The PDK used here is IHP SG13G2 with a modified .lib file: the timing, capacitance and power values were changed, while the .lef, .gds and wire RC files are unchanged. All results below are for the modified .lib, and differ from what the original PDK gives.

File: config.mk
export PLATFORM = ihp-sg13g2
export DESIGN_NAME = booth8_seq
export DESIGN_NICKNAME = d
export VERILOG_FILES = /design/src/rtl/booth_pkg.sv /design/src/rtl/booth8_digit.sv /design/src/rtl/booth8_seq.sv
export SDC_FILE = /design/constraint.sdc
export NUM_CORES = 1
export LEC_CHECK = 0
export ABC_AREA = 1
export BUFFER_PORTS_ARGS = -buffer_cell sg13g2_buf_2
export CAP_MARGIN = 20
export CORE_UTILIZATION = 43
export DETAILED_ROUTE_END_ITERATION = 8
export GPL_TIMING_DRIVEN = 0
export HOLD_SLACK_MARGIN = 0.12
export LIB_FILES = /design/modified/sg13g2_stdcell_typ_1p20V_25C.lib
export PLACE_DENSITY_LB_ADDON = 0.12
export SLEW_MARGIN = 10
export SYNTH_ARGS = -nofsm -noshare
export SYNTH_HDL_FRONTEND = slang
export SYNTH_SLANG_ARGS = --single-unit
File: constraint.sdc
create_clock -name i_Clock -period 6.55 [get_ports i_Clock]
set_clock_uncertainty 0.2 [all_clocks]
set_input_delay 0.3275 -clock i_Clock [delete_from_list [all_inputs] [get_ports i_Clock]]
set_output_delay 0.3275 -clock i_Clock [all_outputs]
set_load 0.02 [all_outputs]
File: src/rtl/booth_pkg.sv
// Shared definitions for the sequential radix-8 Booth multiplier:
// FSM state encoding, digit-count helper and recoder magnitude codes.
package booth_pkg;

  typedef enum logic [1:0] {
    ST_IDLE = 2'd0,
    ST_LOAD = 2'd1,
    ST_ITER = 2'd2,
    ST_DONE = 2'd3
  } state_e;

  // Magnitude of a radix-8 Booth digit; the sign is carried separately.
  localparam logic [2:0] MAG_ZERO  = 3'd0;
  localparam logic [2:0] MAG_ONE   = 3'd1;
  localparam logic [2:0] MAG_TWO   = 3'd2;
  localparam logic [2:0] MAG_THREE = 3'd3;
  localparam logic [2:0] MAG_FOUR  = 3'd4;

  function automatic int digitCount(input int m);
    return (m + 2) / 3;
  endfunction

endpackage

File: src/rtl/booth8_digit.sv
// Combinational radix-8 Booth recoder: turns four overlapping multiplier bits
// into the signed partial term d*A, with d in -4..+4.
module booth8_digit
  import booth_pkg::*;
#(
  parameter int N = 8
) (
  input  logic [3:0]   i_Bits,
  input  logic [N:0]   i_Aq,
  input  logic [N+2:0] i_A3q,
  output logic [N+3:0] o_Term
);

  logic [2:0]   w_Mag;
  logic         w_Neg;
  logic [N+3:0] w_ASext;
  logic [N+3:0] w_Sel;

  assign w_ASext = {{3{i_Aq[N]}}, i_Aq};

  // Digit value is -4*b3 + 2*b2 + b1 + b0, split into magnitude and sign.
  always_comb begin
    w_Mag = MAG_ZERO;
    w_Neg = 1'b0;
    case (i_Bits)
      4'b0001, 4'b0010: w_Mag = MAG_ONE;
      4'b0011, 4'b0100: w_Mag = MAG_TWO;
      4'b0101, 4'b0110: w_Mag = MAG_THREE;
      4'b0111:          w_Mag = MAG_FOUR;
      4'b1000:          begin w_Mag = MAG_FOUR;  w_Neg = 1'b1; end
      4'b1001, 4'b1010: begin w_Mag = MAG_THREE; w_Neg = 1'b1; end
      4'b1011, 4'b1100: begin w_Mag = MAG_TWO;   w_Neg = 1'b1; end
      4'b1101, 4'b1110: begin w_Mag = MAG_ONE;   w_Neg = 1'b1; end
      default:          w_Mag = MAG_ZERO;
    endcase
  end

  always_comb begin
    w_Sel = '0;
    case (w_Mag)
      MAG_ONE:   w_Sel = w_ASext;
      MAG_TWO:   w_Sel = w_ASext << 1;
      MAG_THREE: w_Sel = {i_A3q[N+2], i_A3q};
      MAG_FOUR:  w_Sel = w_ASext << 2;
      default:   w_Sel = '0;
    endcase
  end

  assign o_Term = w_Neg ? -w_Sel : w_Sel;

endmodule

File: src/rtl/booth8_seq.sv
// Sequential radix-8 Booth multiplier: one Booth digit per cycle, full-width
// signed product, low word written to C memory with an overflow flag.
module booth8_seq
  import booth_pkg::*;
#(
  parameter int N = 8
) (
  input  logic             i_Clock,
  input  logic             i_Reset_n,
  input  logic             i_Start,
  input  logic [N:0]       i_A_Out,
  input  logic [N:0]       i_B_Out,
  output logic             o_Busy,
  output logic             o_Done,
  output logic [2*N+1:0]   o_Prod,
  output logic [N:0]       o_C_In,
  output logic             o_C_En,
  output logic             o_Ovf
);

  localparam int M  = N + 1;
  localparam int K  = digitCount(M);
  localparam int BW = 3 * K;
  localparam int PW = 2 * M;
  localparam int CW = (K > 1) ? $clog2(K) : 1;
  localparam int SW = $clog2(BW) + 1;

  state_e               r_State;
  logic [CW-1:0]        r_Cnt;
  logic [SW-1:0]        r_Shift;
  logic [M-1:0]         r_Aq;
  logic [M+1:0]         r_A3q;
  logic signed [BW-1:0] r_Bq;
  logic                 r_BLow;
  logic [PW-1:0]        r_Acc;
  logic [PW-1:0]        r_Prod;
  logic                 r_Busy;
  logic                 r_Done;
  logic                 r_CEn;
  logic                 r_Ovf;

  logic [M+1:0]         w_ASext;
  logic [M+2:0]         w_Term;
  logic [PW-1:0]        w_TermExt;
  logic [PW-1:0]        w_AccNext;
  logic [M:0]           w_Upper;
  logic                 w_OvfNext;
  logic                 w_Last;

  booth8_digit #(.N(N)) u_digit (
    .i_Bits (({r_Bq[2:0], r_BLow})),
    .i_Aq   (r_Aq),
    .i_A3q  (r_A3q),
    .o_Term (w_Term)
  );

  assign w_ASext   = {i_A_Out[M-1], i_A_Out[M-1], i_A_Out};
  assign w_TermExt = {{(PW-M-3){w_Term[M+2]}}, w_Term};
  assign w_AccNext = r_Acc + (w_TermExt << r_Shift);
  assign w_Last    = (r_Cnt == CW'(K - 1));

  // The product fits in M signed bits only if its top M+1 bits are all equal.
  assign w_Upper   = w_AccNext[PW-1:M-1];
  assign w_OvfNext = !((&w_Upper) || !(|w_Upper));

  // B is kept as an arithmetic shift register so the current digit always
  // sits in the low three bits, with the previous top bit held in r_BLow.
  always_ff @(posedge i_Clock) begin
    if (!i_Reset_n) begin
      r_State <= ST_IDLE;
      r_Cnt   <= '0;
      r_Shift <= '0;
      r_Aq    <= '0;
      r_A3q   <= '0;
      r_Bq    <= '0;
      r_BLow  <= 1'b0;
      r_Acc   <= '0;
      r_Prod  <= '0;
      r_Busy  <= 1'b0;
      r_Done  <= 1'b0;
      r_CEn   <= 1'b0;
      r_Ovf   <= 1'b0;
    end else begin
      r_Done <= 1'b0;
      r_CEn  <= 1'b0;
      case (r_State)
        ST_IDLE: begin
          if (i_Start) begin
            r_State <= ST_LOAD;
            r_Busy  <= 1'b1;
          end
        end
        ST_LOAD: begin
          r_Aq    <= i_A_Out;
          r_A3q   <= w_ASext + {w_ASext[M:0], 1'b0};
          r_Bq    <= BW'($signed(i_B_Out));
          r_BLow  <= 1'b0;
          r_Acc   <= '0;
          r_Cnt   <= '0;
          r_Shift <= '0;
          r_State <= ST_ITER;
        end
        ST_ITER: begin
          r_Acc   <= w_AccNext;
          r_Bq    <= r_Bq >>> 3;
          r_BLow  <= r_Bq[2];
          r_Cnt   <= r_Cnt + 1'b1;
          r_Shift <= r_Shift + SW'(3);
          if (w_Last) begin
            r_Prod  <= w_AccNext;
            r_Ovf   <= w_OvfNext;
            r_Busy  <= 1'b0;
            r_Done  <= 1'b1;
            r_CEn   <= 1'b1;
            r_State <= ST_DONE;
          end
        end
        ST_DONE: r_State <= ST_IDLE;
        default: r_State <= ST_IDLE;
      endcase
    end
  end

  assign o_Busy = r_Busy;
  assign o_Done = r_Done;
  assign o_Prod = r_Prod;
  assign o_C_In = r_Prod[M-1:0];
  assign o_C_En = r_CEn;
  assign o_Ovf  = r_Ovf;

endmodule

File: ihp-sg13g2_excerpts/config.mk
# From ihp-sg13g2/config.mk (excerpt)
# The design's config.mk overrides what is set with ?=.
export DONT_USE_CELLS += \
sg13g2_lgcp_1 \
sg13g2_sighold \
sg13g2_slgcp_1 \
sg13g2_dfrbp_2
export CORE_MARGIN ?= 17.5
export PLACE_DENSITY ?= 0.65
export MIN_ROUTING_LAYER    ?= Metal2
export MAX_ROUTING_LAYER    ?= Metal5
File: ihp-sg13g2_excerpts/tech.lef
# From ihp-sg13g2/lef/sg13g2_tech.lef (excerpt)
LAYER Metal1
  TYPE ROUTING ;
  DIRECTION HORIZONTAL ;
  PITCH 0.42 ;
  WIDTH 0.16 ;
END Metal1
LAYER Metal2
  TYPE ROUTING ;
  DIRECTION VERTICAL ;
  PITCH 0.48 ;
  WIDTH 0.20 ;
END Metal2
LAYER Metal3
  TYPE ROUTING ;
  DIRECTION HORIZONTAL ;
  PITCH 0.42 ;
  WIDTH 0.20 ;
END Metal3
LAYER Metal4
  TYPE ROUTING ;
  DIRECTION VERTICAL ;
  PITCH 0.48 ;
  WIDTH 0.20 ;
END Metal4
LAYER Metal5
  TYPE ROUTING ;
  DIRECTION HORIZONTAL ;
  PITCH 0.42 ;
  WIDTH 0.20 ;
END Metal5
# From ihp-sg13g2/lef/sg13g2_stdcell.lef (excerpt)
SITE CoreSite
  CLASS CORE ;
  SIZE 0.48 BY 3.78 ;
END CoreSite
File: ihp-sg13g2_excerpts/setRC.tcl
# From ihp-sg13g2/setRC.tcl (excerpt)
# Resistance in kohm and capacitance in pF, per um of wire. Final timing uses extracted values instead.
set_layer_rc -layer Metal2 -resistance 2.53519E-03 -capacitance 1.69121E-04
set_layer_rc -layer Metal3 -resistance 1.54329E-03 -capacitance 1.82832E-04
set_layer_rc -layer Metal4 -resistance 6.31424E-04 -capacitance 1.66454E-04
set_layer_rc -layer Metal5 -resistance 6.84051E-04 -capacitance 8.57431E-05
set_wire_rc -signal -resistance 2.07259E-03 -capacitance 1.73072E-04
set_wire_rc -clock -resistance 2.48603E-03 -capacitance 1.44812E-04
File: ihp-sg13g2_excerpts/modified/cells.lib
/* modified .lib (not the original values) */
/* Excerpt of the modified library that the flow read. It holds, for a selection of cell families,
   the type with the most total area after synthesis of run 1. Some cells of the worst setup path
   after synthesis of run 1 are included. Some of that path's arcs have their delay table, with only
   the index points near the path's slews and loads. Of an arc's conditions, only those that set its
   delay on the path are kept. Further tables are examples, with their first few index points only.
   Everything else is left out. */
/* /design/modified/sg13g2_stdcell_typ_1p20V_25C.lib (modified) */
library (sg13g2_stdcell_typ_1p20V_25C) {
  delay_model : table_lookup;
  capacitive_load_unit (1,pf);
  leakage_power_unit : "1pW";
  time_unit : "1ns";
  voltage_unit : "1V";
  input_threshold_pct_fall : 50;
  input_threshold_pct_rise : 50;
  nom_voltage : 1.2;
  output_threshold_pct_fall : 50;
  output_threshold_pct_rise : 50;
  slew_lower_threshold_pct_fall : 20;
  slew_lower_threshold_pct_rise : 20;
  slew_upper_threshold_pct_fall : 80;
  slew_upper_threshold_pct_rise : 80;
  power_lut_template (POWER_7x7ds1) {
    variable_1 : input_transition_time;
    variable_2 : total_output_net_capacitance;
  }
  lu_table_template (TIMING_DELAY_7x7ds1) {
    variable_1 : input_net_transition;
    variable_2 : total_output_net_capacitance;
  }
  power_lut_template (passive_POWER_7x1ds1) {
    variable_1 : input_transition_time;
  }
  cell (sg13g2_a21o_1) {
    area : 12.7008;
    cell_leakage_power : 226.363;
    pin (X) {
      direction : "output";
      function : "((A1*A2)+B1)";
      max_capacitance : 0.3;
      timing () {
        related_pin : "A1";
        timing_sense : positive_unate;
        timing_type : combinational;
        cell_rise (TIMING_DELAY_7x7ds1) {
          index_1 ("0.0186, 0.0966, 0.174");
          index_2 ("0.001, 0.0234");
          values ( \
            "0.147807, 0.277172", \
            "0.213457, 0.34305", \
            "0.259983, 0.391631" \
          );
        }
      }
    }
    pin (A1) {
      direction : "input";
      capacitance : 0.00236429;
    }
    pin (A2) {
      direction : "input";
      capacitance : 0.00244239;
    }
    pin (B1) {
      direction : "input";
      capacitance : 0.00228952;
    }
  }
  cell (sg13g2_and2_1) {
    area : 9.072;
    cell_leakage_power : 240.818;
    pin (X) {
      direction : "output";
      function : "(A*B)";
      max_capacitance : 0.3;
      timing () {
        related_pin : "A";
        timing_sense : positive_unate;
        timing_type : combinational;
        cell_rise (TIMING_DELAY_7x7ds1) {
          index_1 ("0.0186, 0.0966, 0.174");
          index_2 ("0.001, 0.0234, 0.039");
          values ( \
            "0.0835348, 0.170203, 0.225269", \
            "0.124094, 0.211989, 0.266959", \
            "0.15071, 0.239646, 0.2949" \
          );
        }
      }
    }
    pin (A) {
      direction : "input";
      capacitance : 0.00200862;
    }
    pin (B) {
      direction : "input";
      capacitance : 0.00200353;
    }
  }
  cell (sg13g2_buf_1) {
    area : 7.2576;
    cell_leakage_power : 109.214;
    pin (X) {
      direction : "output";
      function : "A";
      max_capacitance : 0.3;
    }
    pin (A) {
      direction : "input";
      capacitance : 0.00219549;
    }
  }
  cell (sg13g2_buf_8) {
    area : 23.5872;
    pin (X) {
      direction : "output";
      function : "A";
      max_capacitance : 2.4;
      timing () {
        related_pin : "A";
        timing_sense : positive_unate;
        timing_type : combinational;
        cell_fall (TIMING_DELAY_7x7ds1) {
          index_1 ("0.0966, 0.174");
          index_2 ("0.001, 0.1872, 0.312");
          values ( \
            "0.149295, 0.248757, 0.302066", \
            "0.186156, 0.288842, 0.342174" \
          );
        }
      }
    }
    pin (A) {
      direction : "input";
      capacitance : 0.00830881;
    }
  }
  cell (sg13g2_dfrbpq_1) {
    area : 48.9888;
    cell_leakage_power : 541.147;
    pin (Q) {
      direction : "output";
      function : "IQ";
      max_capacitance : 0.3;
      timing () {
        related_pin : "CLK";
        timing_sense : non_unate;
        timing_type : rising_edge;
        cell_rise (TIMING_DELAY_7x7ds1) {
          index_1 ("0.0186, 0.0966");
          index_2 ("0.001, 0.0234");
          values ( \
            "0.253225, 0.358921", \
            "0.31409, 0.420717" \
          );
        }
      }
    }
    pin (CLK) {
      direction : "input";
      capacitance : 0.00279738;
      internal_power () {
        rise_power (passive_POWER_7x1ds1) {
          index_1 ("0.0186, 0.0966");
          values ( \
            "0.00806416, 0.00778216" \
          );
        }
      }
    }
    pin (D) {
      direction : "input";
      capacitance : 0.00143382;
    }
    pin (RESET_B) {
      direction : "input";
      capacitance : 0.00513753;
    }
    ff (IQ,IQN) {
      clear : "RESET_B'";
      clocked_on : "CLK";
      next_state : "D";
    }
  }
  cell (sg13g2_inv_1) {
    area : 5.4432;
    cell_leakage_power : 112.776;
    pin (Y) {
      direction : "output";
      function : "!(A)";
      max_capacitance : 0.3;
      timing () {
        related_pin : "A";
        timing_sense : negative_unate;
        timing_type : combinational;
        cell_rise (TIMING_DELAY_7x7ds1) {
          index_1 ("0.0186, 0.0966");
          index_2 ("0.001, 0.0234, 0.039");
          values ( \
            "0.0363995, 0.150268, 0.226802", \
            "0.0705051, 0.225461, 0.305045" \
          );
        }
      }
    }
    pin (A) {
      direction : "input";
      capacitance : 0.00252336;
    }
  }
  cell (sg13g2_nand2_1) {
    area : 7.2576;
    cell_leakage_power : 90.9951;
    pin (Y) {
      direction : "output";
      function : "!(A*B)";
      max_capacitance : 0.3;
      internal_power () {
        related_pin : "B";
        rise_power (POWER_7x7ds1) {
          index_1 ("0.0186, 0.0966, 0.174");
          index_2 ("0.001, 0.0234, 0.039");
          values ( \
            "0.00145779, 0.00156805, 0.00154961", \
            "0.00134379, 0.00146632, 0.0014702", \
            "0.00143073, 0.00142023, 0.00144797" \
          );
        }
      }
    }
    pin (A) {
      direction : "input";
      capacitance : 0.00213559;
    }
    pin (B) {
      direction : "input";
      capacitance : 0.00220381;
    }
  }
  cell (sg13g2_nand2_2) {
    area : 10.8864;
    pin (Y) {
      direction : "output";
      function : "!(A*B)";
      max_capacitance : 0.6;
      timing () {
        related_pin : "A";
        timing_sense : negative_unate;
        timing_type : combinational;
        cell_rise (TIMING_DELAY_7x7ds1) {
          index_1 ("0.0186, 0.0966, 0.174, 0.3294");
          index_2 ("0.001, 0.0468, 0.078");
          values ( \
            "0.0210581, 0.0892939, 0.133968", \
            "0.0401411, 0.133233, 0.179457", \
            "0.0493615, 0.167852, 0.219548", \
            "0.0604156, 0.221809, 0.286929" \
          );
        }
      }
    }
    pin (A) {
      direction : "input";
      capacitance : 0.0041378;
    }
    pin (B) {
      direction : "input";
      capacitance : 0.00422772;
    }
  }
  cell (sg13g2_nand4_1) {
    area : 10.8864;
    pin (Y) {
      direction : "output";
      function : "!(A*B*C*D)";
      max_capacitance : 0.3;
      timing () {
        related_pin : "A";
        timing_sense : negative_unate;
        timing_type : combinational;
        cell_fall (TIMING_DELAY_7x7ds1) {
          index_1 ("0.0186, 0.0966");
          index_2 ("0.001, 0.0234");
          values ( \
            "0.0588565, 0.243296", \
            "0.0857823, 0.277586" \
          );
        }
      }
    }
    pin (A) {
      direction : "input";
      capacitance : 0.00212456;
    }
    pin (B) {
      direction : "input";
      capacitance : 0.00222765;
    }
    pin (C) {
      direction : "input";
      capacitance : 0.00224151;
    }
    pin (D) {
      direction : "input";
      capacitance : 0.00221951;
    }
  }
  cell (sg13g2_nor2_1) {
    area : 7.2576;
    cell_leakage_power : 95.362;
    pin (Y) {
      direction : "output";
      function : "!(A+B)";
      max_capacitance : 0.3;
      timing () {
        related_pin : "B";
        timing_sense : negative_unate;
        timing_type : combinational;
        cell_rise (TIMING_DELAY_7x7ds1) {
          index_1 ("0.0186, 0.0966");
          index_2 ("0.001, 0.0234");
          values ( \
            "0.0513934, 0.243432", \
            "0.0845615, 0.294623" \
          );
        }
      }
    }
    pin (A) {
      direction : "input";
      capacitance : 0.00325353;
    }
    pin (B) {
      direction : "input";
      capacitance : 0.00312339;
    }
  }
  cell (sg13g2_o21ai_1) {
    area : 9.072;
    cell_leakage_power : 238.083;
    pin (Y) {
      direction : "output";
      function : "!((A1+A2)*B1)";
      max_capacitance : 0.3;
      timing () {
        related_pin : "A1";
        timing_sense : negative_unate;
        timing_type : combinational;
        cell_rise (TIMING_DELAY_7x7ds1) {
          index_1 ("0.0186, 0.0966");
          index_2 ("0.001, 0.0234");
          values ( \
            "0.0975886, 0.326495", \
            "0.139209, 0.373807" \
          );
        }
      }
      internal_power () {
        related_pin : "B1";
        rise_power (POWER_7x7ds1) {
          index_1 ("0.0186, 0.0966");
          index_2 ("0.001, 0.0234");
          values ( \
            "0.00188149, 0.00245205", \
            "0.0017111, 0.00218983" \
          );
        }
      }
    }
    pin (A1) {
      direction : "input";
      capacitance : 0.0032704;
    }
    pin (A2) {
      direction : "input";
      capacitance : 0.00324038;
    }
    pin (B1) {
      direction : "input";
      capacitance : 0.00311334;
    }
  }
  cell (sg13g2_or2_1) {
    area : 9.072;
    cell_leakage_power : 213.705;
    pin (X) {
      direction : "output";
      function : "(A+B)";
      max_capacitance : 0.3;
      timing () {
        related_pin : "A";
        timing_sense : positive_unate;
        timing_type : combinational;
        cell_rise (TIMING_DELAY_7x7ds1) {
          index_1 ("0.0186, 0.0966");
          index_2 ("0.001, 0.0234");
          values ( \
            "0.055803, 0.121118", \
            "0.0925951, 0.158428" \
          );
        }
      }
    }
    pin (A) {
      direction : "input";
      capacitance : 0.00202437;
    }
    pin (B) {
      direction : "input";
      capacitance : 0.00188364;
    }
  }
  cell (sg13g2_tiehi) {
    area : 7.2576;
    cell_leakage_power : 67.3567;
    pin (L_HI) {
      direction : "output";
      function : "1";
    }
  }
  cell (sg13g2_xnor2_1) {
    area : 14.5152;
    cell_leakage_power : 192.819;
    pin (Y) {
      direction : "output";
      function : "!(A^B)";
      max_capacitance : 0.3;
      timing () {
        related_pin : "B";
        timing_sense : positive_unate;
        timing_type : combinational;
        when : "A";
        cell_rise (TIMING_DELAY_7x7ds1) {
          index_1 ("0.0186, 0.0966, 0.174");
          index_2 ("0.001, 0.0234, 0.039");
          values ( \
            "0.0762405, 0.151084, 0.199028", \
            "0.112371, 0.188901, 0.237292", \
            "0.13628, 0.213812, 0.262435" \
          );
        }
      }
    }
    pin (A) {
      direction : "input";
      capacitance : 0.00421634;
    }
    pin (B) {
      direction : "input";
      capacitance : 0.00381623;
    }
  }
}
The following results are with the modified .lib, not the original.
# --- Word level (Yosys, flattened, before mapping) ---
# Cells that the tools add are included.
word_totals:
  reg_bits: 78
  input_bits: 21
  out_inout_bits: 31
classes:
  n_addsub: 5
  eq_ne: 24
  shift: 1
  muxes: 16
  bitwise: 1
  n_reduce_logical: 18
op_table:
  columns: ["operator", "n"]
  rows:
  - ["12-bit case mux with 4 select lines", 1]
  - ["18-bit case mux with 2 select lines", 1]
  - ["4-bit == test, second input constant", 7]
  - ["18-bit adder", 1]
  - ["9-bit case mux with 2 select lines", 1]
  - ["18-bit by 5-bit << shifter with 18-bit output", 1]
  - ["4-bit by 3-bit == test with 1-bit output, second input constant", 4]
  - ["12-bit 2-to-1 mux", 1]
  - ["12-bit negation", 1]
  - ["3-bit case mux with 4 select lines", 1]
  - ["4-bit OR reduction", 3]
  - ["9-bit by 10-bit adder with 11-bit output", 1]
  - ["5-bit case mux with 2 select lines", 1]
  - ["10-bit AND reduction", 1]
  - ["10-bit OR reduction", 1]
  - ["4-bit by 2-bit == test with 1-bit output, second input constant", 2]
  - ["2-bit case mux with 4 select lines", 1]
  - ["2-bit AND reduction", 4]
  - ["7-bit OR reduction", 1]
  - ["2-bit == test, second input constant", 3]
  - ["3-bit by 2-bit == test with 1-bit output, second input constant", 2]
  - ["5-bit by 2-bit adder with 5-bit output, second input constant", 1]
  - ["4-bit by 1-bit == test with 1-bit output, second input constant", 1]
  - ["1-bit 2-to-1 mux", 4]
  - ["other kinds (15)", 20]

# --- Depth between registers and ports, before layout ---
# Gate-level depths: netlist of run 1.
logic_depth:
  ltp_word: 13
  mapped_depth: 36

# --- Hierarchy ---
# A second synthesis of run 1 with hierarchy kept.
unflattened:
  cells_unflattened: 881
  area_unflattened_um2: 10505.3
modules_own_cells:
  columns: ["module", "instances", "cells_each", "area_per_inst_um2"]
  rows:
  - ["booth8_seq", 1, 764, 9472.9]
  - ["booth8_digit", 1, 117, 1032.4]

# --- Worst setup path before layout of run 1 ---
# OpenSTA, ideal clock, no wires.
synth_timing:
  kind: "register to register"
  startpoint: "register r_BLow"
  endpoint: "register r_Ovf, in the netlist o_Ovf"
  setup_time_ns: 0.193
  arrival_time_ns: 2.713
  t_required_ns: 6.157
  slack_ns: 3.443
  stages_incl_launch_ff: 32
  n_path_buf: 1
  cell_sequence: "dfrbpq_1 > xor2_1 > buf_8 > nand3_1 > nand3_1 > nor2_2 > nand4_1 > nand2_2 > nand3_1 > nor2b_2 > xnor2_1 > nand2_2 > nand3_1 > nand3_1 > nand3_1 > nand3_1 > nand2_2 > inv_2 > nand2_2 > nand3_1 > nand2_2 > nand3_1 > nand2_2 > nand2_1 > nand2_2 > nand2_2 > nor2_2 > nand2_2 > nor2_1 > nand3_1 > nand3_1 > nand2_2"
synth_between:
  elab_chain_cells: 13
synth_lines:
  columns: ["item", "line", "rtl"]
  rows:
  - ["from (decl)", "booth8_seq.sv:34", "logic r_BLow;"]
  - ["from (signal assigned)", "booth8_seq.sv:106", "r_BLow <= r_Bq[2];"]
  - ["4-bit by 3-bit == test with 1-bit output, or another cell as far along", "booth8_digit.sv:25", "case (i_Bits)"]
  - ["4-bit OR reduction (no source line) / 2-bit OR reduction (equally long branches)", null, null]
  - ["3-bit case mux with 4 select lines", "booth8_digit.sv:25", null]
  - ["3-bit == test, or another cell as far along", "booth8_digit.sv:40", "case (w_Mag)"]
  - ["12-bit case mux with 4 select lines", "booth8_digit.sv:40", null]
  - ["12-bit negation", "booth8_digit.sv:49", "assign o_Term = w_Neg ? -w_Sel : w_Sel;"]
  - ["12-bit 2-to-1 mux *", "booth8_digit.sv:49", null]
  - ["18-bit by 5-bit << shifter with 18-bit output *", "booth8_seq.sv:59", "assign w_AccNext = r_Acc + (w_TermExt << r_Shift);"]
  - ["18-bit adder *", "booth8_seq.sv:59", null]
  - ["10-bit OR reduction", "booth8_seq.sv:64", "assign w_OvfNext = !((&w_Upper) || !(|w_Upper));"]
  - ["1-bit logical NOT", "booth8_seq.sv:64", null]
  - ["1-bit logical OR *", "booth8_seq.sv:64", null]
  - ["1-bit logical NOT *", "booth8_seq.sv:64", null]
  - ["to (signal assigned)", "booth8_seq.sv:111", "r_Ovf <= w_OvfNext;"]
  - ["to (decl)", "booth8_seq.sv:40", "logic r_Ovf;"]
# Mark *: on every way between the ends. The rest lies on a longest branch, timed or not.
# A chain may end at the register's enable or synchronous reset.

# --- Worst setup path in the final report of run 1 ---
# Ends and elaborated chain as after synthesis.

# --- Cells and area after synthesis of run 1, for the excerpt's cell types ---
synth_cell_usage:
  columns: ["cell", "n", "area_um2"]
  rows:
  - ["dfrbpq_1", 76, 3723.1]
  - ["nand2_1", 224, 1625.7]
  - ["o21ai_1", 84, 762.0]
  - ["inv_1", 125, 680.4]
  - ["a21o_1", 33, 419.1]
  - ["nand2_2", 34, 370.1]
  - ["xnor2_1", 18, 261.3]
  - ["buf_1", 30, 217.7]
  - ["nor2_1", 21, 152.4]
  - ["nand4_1", 10, 108.9]
  - ["buf_8", 2, 47.2]
  - ["and2_1", 5, 45.4]
  - ["or2_1", 2, 18.1]
  - ["tiehi", 1, 7.3]
  - ["types not in the excerpt (13)", 219, 2115.6]
  - ["total", 884, 10554.4]

# --- Cell delays on the worst setup path before layout of run 1 ---
# OpenSTA, ideal clock, no wires.
synth_path_start:
  kind: "register to register"
  launch_clk_at_ns: 0.0000
synth_path_arcs:
  columns: ["cell", "arc", "edge_in_out", "input_transition_ns", "fanout", "load_cap_pF", "arc_delay_ns"]
  rows:
  - ["dfrbpq_1", "CLK->Q", "rise->rise", 0.0000, 5, 0.0143, 0.3012]
  - ["xor2_1", "B->X", "rise->fall", 0.1103, 3, 0.0144, 0.1544]
  - ["buf_8", "A->X", "fall->fall", 0.1260, 10, 0.0230, 0.1752]
  - ["nand3_1", "A->Y", "fall->rise", 0.0420, 2, 0.0046, 0.0453]
  - ["nand3_1", "B->Y", "rise->fall", 0.0556, 2, 0.0079, 0.1121]
  - ["nor2_2", "B->Y", "fall->rise", 0.0963, 3, 0.0065, 0.1036]
  - ["nand4_1", "A->Y", "rise->fall", 0.0846, 2, 0.0062, 0.1257]
  - ["nand2_2", "A->Y", "fall->rise", 0.1159, 3, 0.0065, 0.0544]
  - ["nand3_1", "A->Y", "rise->fall", 0.0430, 2, 0.0097, 0.1094]
  - ["nor2b_2", "A->Y", "fall->rise", 0.1088, 4, 0.0104, 0.1230]
  - ["xnor2_1", "B->Y", "rise->rise", 0.1092, 2, 0.0064, 0.1347]
  - ["nand2_2", "A->Y", "rise->fall", 0.1066, 2, 0.0042, 0.0607]
  - ["[8 not listed]", null, null, null, null, null, null]
  - ["nand2_2", "A->Y", "fall->rise", 0.0952, 2, 0.0043, 0.0465]
  - ["nand3_1", "A->Y", "rise->fall", 0.0356, 3, 0.0103, 0.1101]
  - ["nand2_2", "A->Y", "fall->rise", 0.1126, 3, 0.0065, 0.0538]
  - ["nand2_1", "A->Y", "rise->fall", 0.0425, 1, 0.0041, 0.0523]
  - ["nand2_2", "A->Y", "fall->rise", 0.0411, 2, 0.0064, 0.0354]
  - ["nand2_2", "A->Y", "rise->fall", 0.0375, 3, 0.0114, 0.0586]
  - ["nor2_2", "A->Y", "fall->rise", 0.0505, 1, 0.0042, 0.0854]
  - ["nand2_2", "A->Y", "rise->fall", 0.0623, 1, 0.0030, 0.0458]
  - ["nor2_1", "B->Y", "fall->rise", 0.0316, 1, 0.0023, 0.0683]
  - ["nand3_1", "B->Y", "rise->fall", 0.0607, 1, 0.0021, 0.0765]
  - ["nand3_1", "A->Y", "fall->rise", 0.0488, 1, 0.0042, 0.0463]
  - ["nand2_2", "A->Y", "rise->fall", 0.0496, 1, 0.0014, 0.0382]
synth_path_end:
  arrival_time_ns: 2.7134
  t_required_ns: 6.1568
  slack_ns: 3.4433

The following results are with the modified .lib, not the original.
==> results of run 1 <==
power by group through the flow:
stage / Clock (mW) / Combinational (mW) / Sequential [mW]
floorplan: 0 / 0.125 / 0.490
global placement: 0 / 0.172 / 0.492
detailed placement: 0 / 0.181 / 0.493
CTS: 0.500 / 0.186 / 0.486
global route: 0.518 / 0.215 / 0.487
finish: 0.489 / 0.185 / 0.486
sequential cells by signal, indices dropped and copies added (netlist names), 2 cells and up:
| name | flops |
|---|---|
| r_Acc | 18 |
| r_Shift | 5 |
| r_A3q | 9 |
| o_Prod | 18 |
| r_Cnt | 2 |
| r_Bq | 9 |
| r_State | 2 |
| r_Aq | 9 |
cell usage after synthesis:
| master | instances |
|---|---|
| nand2_1 | 224 |
| nand3_1 | 130 |
| inv_1 | 125 |
| o21ai_1 | 84 |
| dfrbpq_1 | 76 |
| nand2_2 | 34 |
| a21o_1 | 33 |
| buf_1 | 30 |
| nand2b_1 | 27 |
| nor2_1 | 21 |
| xnor2_1 | 18 |
| a21oi_1 | 12 |
| xor2_1 | 11 |
| nand4_1 | 10 |
| nor2_2 | 10 |
| inv_2 | 9 |
| buf_4 | 6 |
| and2_1 | 5 |
| buf_2 | 4 |
| nand2b_2 | 3 |
| nand3b_1 | 3 |
| buf_8 | 2 |
| nor2b_1 | 2 |
| or2_1 | 2 |
| and3_1 | 1 |
| nor2b_2 | 1 |
| tiehi | 1 |
layout make-up:
class                      instances  area, sq um  area share, %
tie                               76          552           4.30
buffer                            42          388           3.03
timing repair buffer              99          945           7.37
inverter                         134          746           5.81
sequential                        76         3720           29.0
clock buffer                      21          786           6.12
multi-input combinational        631         5690           44.4
layout by cell type, fill, tap and decap left out, types with 12 or more instances in the layout:
cell | netlist | routed
nand2_1 | 224 | 224
nand3_1 | 130 | 130
inv_1 | 125 | 125
o21ai_1 | 84 | 84
dfrbpq_1 | 76 | 76
tiehi | 1 | 76
buf_1 | 30 | 64
buf_2 | 4 | 58
nand2_2 | 34 | 34
a21o_1 | 33 | 33
nand2b_1 | 27 | 27
nor2_1 | 21 | 21
xnor2_1 | 18 | 18
buf_16 | 0 | 16
dlygate4sd3_1 | 0 | 15
a21oi_1 | 12 | 12
routing by layer:
metal / global-route usage [%] / share of wire, % / vias to the layer above
Metal1: - / - / 3172
Metal2: 20.9 / 55 / 2393
Metal3: 12.9 / 43 / 54
Metal4: 0 / 2.1 / 0
Metal5: 0 / 0 / -
worst max path at each step:
stage / endpoint / slack (ps) / depth (start not counted)
3_3_place_gp: o_Ovf / 2700 / 28
3_5_place_dp: o_Ovf / 2450 / 29
4_1_cts: o_Ovf / 2410 / 29
6_report: o_Ovf / 2480 / 29
2_1_floorplan: o_Ovf / 3440 / 31
5_1_grt: o_Ovf / 1960 / 30
critical path, delay by kind of cell (launching register included):
| kind | cells | cell delay (ps) |
|---|---|---|
| AND/OR/NAND/NOR | 22 | 2040 |
| AO/OA/AOI/OAI | 1 | 200 |
| buffers and inverters | 3 | 470 |
| flip-flops | 1 | 370 |
| XOR/XNOR | 3 | 630 |
metrics by stage:
step	setup WS (ps)	area (sq um)	hold WS (ps)
after floorplan	3440	11100	274
after global placement	2700	11600	218
after detailed placement	2450	11800	219
after CTS	2410	12800	126
after global routing	1960	12800	146
final	2480	12800	156
cells by family (layout without fill, tap and decap cells):
family	count (synthesis)	in the layout	share of synthesized area [%]
xor gates and xnor gates	29	29	3.99
other	1	76	0.0688
and+or+nand+nor	473	473	37.7
buffers and inverters	176	296	10.7
DFF	76	76	35.3
AOI/OAI and AO/OA	129	129	12.2
==> flow_summary.json, run 1 <==
{
  "syn_area_sq_mm": 0.0106,
  "slew_violations": 0,
  "synthTopCellsByArea": "dfrbpq_1, nand2_1, nand3_1",
  "drtPass1Iterations": 4,
  "seq_area_frac_synth_pct": 35.3,
  "cts_resized": 0,
  "cp_slowest_stage_delay_ps": 370,
  "drt-initial-drc-count": 256,
  "worstSetupStartpointType": "flop",
  "powerDensity_mw_per_mm2": 90.4,
  "wl_metal4_microns": 458,
  "placementRows": 41,
  "boundaryPins": 52,
  "crit_top_cell": "nand3_1",
  "comb_power_share_pct": 16.0,
  "final_core_util_pct": 53.1,
  "ir_drop_mv": 4.96,
  "required_ps": 6640,
  "reg2reg_from": "r_BLow",
  "rr_endpoint": "o_Ovf",
  "nFillCells": 1498,
  "cellLeakagePower_nw": 888,
  "rrSetupSlack_ps": 2480,
  "post-route-period-util_pct": 62.2,
  "grt_start_max_net_pins": 17,
  "worst_ep_arrival_time_ps": 4170,
  "worstPathMaxFanout": 8,
  "power_frac_seq_pct": 41.9,
  "stdcell_count": 1079,
  "die_area_sq_mm": 0.0367,
  "vias": 5619,
  "min_period_ps": 4070,
  "post-place-cells": 1043,
  "end_kind": "flop",
  "drv_fanout": 1,
  "slowest_stage": "dfrbpq_1",
  "netlist.area_leader.share_pct": 35.3,
  "worstHoldStart": "i_B_Out[2]",
  "maxCapViolations": 0,
  "hold_buffers": 15,
  "nets": 1098,
  "hold_violations": 0,
  "clk_path_buf_depth": 2,
  "root_buffer": "buf_8",
  "violations": "fanout limit",
  "overflow": 0,
  "ys_ff_latch": 76,
  "p_total_mw": 1.16,
  "ff2ff_path_depth": 29,
  "relSlewSlack_pct": 85.5,
  "vias_per_cell": 5.21,
  "numCtsBuffers": 17,
  "grt_first_pass_wirelength_mm": 34.9,
  "synth.distinct_cells": 27,
  "drive_gt1_share_pct": 13.0,
  "internal-power_mw": 0.873,
  "core_sq_mm": 0.0242,
  "wl_metal3_mm": 9.17,
  "tightest_slew_ps": 364,
  "syn_avg_cell_area_sq_um": 11.9,
  "p_clk_share_pct": 42.1,
  "metal2_length_mm": 11.8,
  "gp_congestion": 0.486,
  "num_tap_cells": 0,
  "setup_tns_ps": 0,
  "p_sw_share_pct": 24.7,
  "ant_nets": 0,
  "setup_viol": 0,
  "status": "finished with violations",
  "die_w_microns": 192,
  "worstSetupPathType": "reg2reg",
  "io_buffers": 50,
  "switching_power_mw": 0.286,
  "wl_mm": 21.5,
  "min_path_cells": 5,
  "cts.sinks": 76,
  "fmax_mhz": 245,
  "cts_tree": "done",
  "dp_hpwl_mm": 17.7,
  "syn_inst": 884,
  "grtUsageTotal_pct": 8.23,
  "postCtsSetupBuffers": 0,
  "htreeDepth": 4,
  "crit_start": "r_BLow",
  "diodes": 0,
  "clkTransAtPathRegs_ps": 50,
  "syn2layout_area_growth_pct": 21.6,
  "die_y_microns": 192,
  "insertion_delay_ps": 470,
  "worstHoldPathType": "in2reg",
  "rsz0062_at_grt": "false",
  "ys_warn_count": 1,
  "synth_top_area_cell": "dfrbpq_1",
  "initial_utilization_pct": 43.7,
  "grt_antenna_before_repair": 0,
  "drc_errors": 0,
  "grt_pass1_vias": 5873,
  "detail_route.wl_per_cell_microns": 19.9,
  "hold_end": "r_Bq[2]"
}
Power figures use the tool's default switching activity.
==> inputs of run 2 (changes only) <==
- ABC_AREA: 1 -> 0
- clock period: 6.55 -> 3.8 ns (I/O delays scaled with it)
The following results are with the modified .lib, not the original.
==> run 2 against run 1 <==
Net effect: largest power group unchanged; die area grew 15%; non-clock buffer count grew 188; the run ends with fanout limit, setup timing unresolved; first-iteration DRC count grew 59%; sequential share of layout area shrank 6.0 points; global-route usage grew 2.3 points; routed wire length grew 53%; cell count grew 22%; critical endpoint unchanged.
==> flow_summary.json, run 2 <==
{
  "whs_ps": 149,
  "io_buffers": 46,
  "metal2_usage_pct": 24.7,
  "worstHoldStart": "i_A_Out[4]",
  "gp_congestion": 0.531,
  "worstPathMaxFanout": 6,
  "pre_cts_ws_ps": -3710,
  "wl_metal4_mm": 1.58,
  "p_total_mw": 2.03,
  "post-synth-top-count-cell": "nand2_1",
  "reg2reg_from": "r_Bq[2]",
  "metal2_length_mm": 16.0,
  "clkTransAtPathRegs_ps": 50,
  "synth_common_cells": "nand2_1, nor2_1, a21oi_1",
  "grt_antenna_before_repair": 0,
  "drc_errors": 0,
  "insertion_delay_ps": 460,
  "final_common_cell": "buf_1",
  "core_sq_mm": 0.0282,
  "num_tap_cells": 0,
  "syn_area_sq_mm": 0.0124,
  "seq_area_frac_synth_pct": 29.9,
  "die_y_microns": 205,
  "nFillCells": 1614,
  "syn_inst": 1000,
  "fmax_mhz": 142,
  "ys_ff_latch": 76,
  "clk_path_buf_depth": 2,
  "worst_ep_arrival_time_ps": 7010,
  "maxCapViolations": 0,
  "vias_per_cell": 6.03,
  "grtUsageTotal_pct": 10.5,
  "post-route-period-util_pct": 186,
  "overflow": 0,
  "drtPass1Iterations": 5,
  "cts_tree": "done",
  "required_ps": 3760,
  "die_area_sq_mm": 0.0421,
  "stdcell_count": 1314,
  "cp_slowest_stage_delay_ps": 430,
  "violations": "fanout limit, setup timing",
  "nets": 1333,
  "relSlewSlack_pct": 77.0,
  "worstSetupStartpointType": "flop",
  "ys_warn_count": 1,
  "end_kind": "flop",
  "worstHoldPathType": "in2reg",
  "setup_tns_ps": -64140,
  "wl_metal3_mm": 15.3,
  "worstSetupPathType": "reg2reg",
  "synth.distinct_cells": 35,
  "boundaryPins": 52,
  "synth_flop_cell": "dfrbpq_1",
  "final_core_util_pct": 57.4,
  "syn2layout_area_growth_pct": 29.9,
  "tightest_slew_ps": 576,
  "root_buffer": "buf_8",
  "min_period_ps": 7050,
  "cts.sinks": 76,
  "powerDensity_mw_per_mm2": 125,
  "htreeDepth": 4,
  "setup_viol": 33,
  "numCtsBuffers": 17,
  "grt-busiest-layer": "Metal2",
  "gr-usage-metal3_pct": 17.7,
  "diodes": 0,
  "drive_gt1_share_pct": 11.9,
  "die_w_microns": 205,
  "crit_start": "r_Bq[2]",
  "synth_top_area_cell": "dfrbpq_1",
  "grt_pass1_vias": 8040,
  "final_cell_mix": "buf_1, nand2_1, nor2_1",
  "rsz0062_at_grt": "true",
  "slew_violations": 0,
  "initial_utilization_pct": 44.2,
  "ir_drop_mv": 4.76,
  "wl_mm": 32.9,
  "synthTopCellsByArea": "dfrbpq_1, nand2_1, a21oi_1",
  "status": "finished with violations",
  "detail_route.wl_per_cell_microns": 25.0,
  "post_dp_cell_area_sq_mm": 0.0139,
  "placementRows": 44,
  "fin_ws_ps": -3250,
  "crit_top_cell": "a221oi_1",
  "hold_violations": 0,
  "slowest_stage": "a221oi_1",
  "vias": 7923,
  "grt_first_pass_wirelength_mm": 51.5,
  "use_metal4_pct": 0.307,
  "post-place-cells": 1180,
  "cellLeakagePower_nw": 978,
  "ant_nets": 0,
  "drv_fanout": 1,
  "syn_avg_cell_area_sq_um": 12.4,
  "design_area_sq_mm": 0.0162,
  "grt_start_max_net_pins": 17,
  "drt-initial-drc-count": 408,
  "netlist.area_leader.share_pct": 29.9,
  "dp_hpwl_mm": 25.4
}
run 2: cell count changes in the layout (fill, tap and decap cells not counted), moves of 29 or more:
cell	before	now
buf_1	64	211
nand3_1	130	32
nand2_1	224	134
inv_1	125	43
nor2_1	21	102
a21oi_1	12	75
a221oi_1	0	41
a22oi_1	0	34
nand2_2	34	5
run 2: power breakdown:
part,total (mW),internal [mW],switching (mW)
Clock,0.839,0.568,0.271
Combinational,0.368,0.147,0.221
Sequential,0.820,0.809,0.0101
run 2: kinds of logic (layout without fill, tap and decap cells):
kind of cell              Yosys count  count (layout)  synth area share (%)
and+or+nand+nor                   432             432                  29.7
buffers and inverters             155             394                  9.23
AOI/OAI and AO/OA                 269             269                  22.6
muxes                              17              17                  2.64
other                               1              76                0.0583
xor gates and xnor gates           50              50                  5.83
DFF                                76              76                  29.9
run 2: worst max-delay path, delay by kind of cell, from the launching register on:
family	cells	cell delay, ps
XOR/XNOR	2	280
AND/OR/NAND/NOR	4	790
flip-flops	1	320
multiplexers	1	160
buffers and inverters	12	2100
AO/OA/AOI/OAI	11	2910
run 2: layer usage:
layer	vias to the layer above	part of all wire, %
Metal1	4057	-
Metal2	3600	49
Metal3	262	47
Metal4	4	4.8
Metal5	-	0.076
run 2: path summary, 6_finish.rpt:
path | endpoint | slack, ps | cells after the start
hold / removal | r_A3q[5] | 150 | 6
setup / recovery | o_Ovf | -3250 | 30
setup reg to reg | o_Ovf | -3250 | 30
hold reg to reg | o_Prod[11] | 250 | 2
run 2: cell type report:
cell class | count | area (sq um) | share of cell area, %
multi-input combinational | 768 | 7710 | 47.7
tie | 76 | 552 | 3.41
clock buffer | 21 | 786 | 4.86
buffer | 103 | 887 | 5.49
timing repair buffer | 226 | 2270 | 14.0
sequential | 76 | 3720 | 23.0
inverter | 44 | 241 | 1.49
run 2: timing repair:
action	4_1_cts	5_1_grt
setup endpoints to repair	32	34
cloned	0	0
setup buffers	135	15
pin swaps	63	36
hold buffers	20	0
hold endpoints to repair	28	0
resized for setup	67	20
==> inputs of run 3 (changes only) <==
- CORE_UTILIZATION: 43 -> 50
- SETUP_SLACK_MARGIN: not set -> 0.4
The following results are with the modified .lib, not the original.
==> run 3 against run 2 <==
Net effect: the run still ends with fanout limit, setup timing unresolved; critical path depth is 20 higher; routed wire length is 3.3% higher; flip-flop and latch count stayed put; highest routed layer unchanged.
==> flow_summary.json, run 3 (synthesis gave the netlist of run 2 again) <==
{
  "hold_violations": 0,
  "powerDensity_mw_per_mm2": 123,
  "cts_tree": "done",
  "placementRows": 41,
  "grt_antenna_before_repair": 0,
  "wl_mm": 34.0,
  "worstSetupPathType": "reg2reg",
  "final_common_cell": "buf_1",
  "worst_ep_arrival_time_ps": 7130,
  "multiInputGateArea_sq_mm": 0.00777,
  "die_w_microns": 193,
  "grt_first_pass_wirelength_mm": 52.2,
  "io_buffers": 46,
  "fmax_mhz": 141,
  "gp_congestion": 0.519,
  "cellLeakagePower_nw": 684,
  "vias": 8400,
  "core_sq_mm": 0.0244,
  "nFillCells": 1225,
  "ir_drop_mv": 2.28,
  "fin_ws_ps": -3300,
  "status": "finished with violations",
  "p_total_mw": 2.05,
  "clk_path_buf_depth": 2,
  "detail_route.wl_per_cell_microns": 25.1,
  "grtUsageTotal_pct": 12.0,
  "setup_viol": 31,
  "post-route-period-util_pct": 187,
  "relSlewSlack_pct": 77.4,
  "cts.sinks": 76,
  "worstSetupStartpointType": "flop",
  "numCtsBuffers": 17,
  "grt_start_max_net_pins": 17,
  "worstHoldPathType": "in2reg",
  "required_ps": 3820,
  "tightest_slew_ps": 566,
  "whs_ps": 175,
  "htreeDepth": 4,
  "maxCapViolations": 0,
  "boundaryPins": 52,
  "syn2layout_area_growth_pct": 34.2,
  "worstHoldStart": "i_A_Out[5]",
  "end_kind": "flop",
  "sequential_cell_area_sq_mm": 0.00373,
  "crit_start": "r_Bq[0]",
  "violations": "fanout limit, setup timing",
  "initial_utilization_pct": 51.0,
  "drtPass1Iterations": 5,
  "drt-initial-drc-count": 574,
  "crit_top_cell": "buf_1",
  "pre_cts_ws_ps": -3970,
  "drc_errors": 0,
  "clkTransAtPathRegs_ps": 50,
  "vias_per_cell": 6.19,
  "dp_hpwl_mm": 24.4,
  "die_y_microns": 193,
  "die_area_sq_mm": 0.0372,
  "diodes": 0,
  "final_cell_mix": "buf_1, nand2_1, nor2_1",
  "drv_fanout": 1,
  "rsz0062_at_grt": "true",
  "setup_tns_ps": -68520,
  "root_buffer": "buf_8",
  "nets": 1375,
  "ant_nets": 0,
  "insertion_delay_ps": 460,
  "slowest_stage": "dfrbpq_2",
  "slew_violations": 0,
  "final_core_util_pct": 68.5,
  "cp_slowest_stage_delay_ps": 330,
  "drive_gt1_share_pct": 13.9,
  "num_tap_cells": 0,
  "min_period_ps": 7100,
  "grt_pass1_vias": 8117,
  "worstPathMaxFanout": 8,
  "rrSetupSlack_ps": -3300,
  "reg2reg_from": "r_Bq[0]",
  "overflow": 0
}
==> run 3: final timing paths <==
path              depth (start not counted)        end
setup / recovery                         50   r_Acc[4]
hold / removal                            6   r_A3q[6]
hold reg to reg                           2  o_Prod[9]
setup reg to reg                         50   r_Acc[4]
==> run 3: cell type report <==
class	count	area share, %
inverters	44	1.47
repair buffers	260	15.3
plain buffers	111	6.47
multi-input cells	768	46.5
tie cells	76	3.30
clock buffers	21	4.70
flip-flops and latches	76	22.3
==> run 3: layer usage <==
metal / vias up / wire, microns / global-route usage [%]
Metal3: 411 / 15300 / 20.0
Metal5: - / 86 / 0
Metal4: 12 / 2450 / 0.839
Metal1: 4140 / - / -
Metal2: 3837 / 16100 / 28.2
==> run 3: per-stage QoR <==
stage	cell area [sq um]	instances
6_report	16700	1356
4_1_cts	16300	1336
3_3_place_gp	13400	1121
5_1_grt	16700	1356
2_1_floorplan	13000	1075
3_5_place_dp	13900	1180
==> run 3: repair_timing <==
action,4_1_cts,5_1_grt
hold buffers,21,0
cloned,0,0
pin swaps,61,37
endpoints found under the setup margin,35,36
hold endpoints to repair,30,0
resized for setup,80,44
setup buffers,114,20
==> run 3: worst max-delay path: cells and delay by family (launching register included) <==
family	cells	cell delay, ps
AOI/OAI and AO/OA	6	1030
xor gates and xnor gates	2	270
buffers and inverters	37	4440
DFF	1	330
and+or+nand+nor	5	600
==> run 3: where the power goes <==
group          switching, mW  internal [mW]  total, mW
Combinational          0.229          0.163      0.392
Clock                  0.270          0.568      0.839
Sequential            0.0113          0.810      0.821
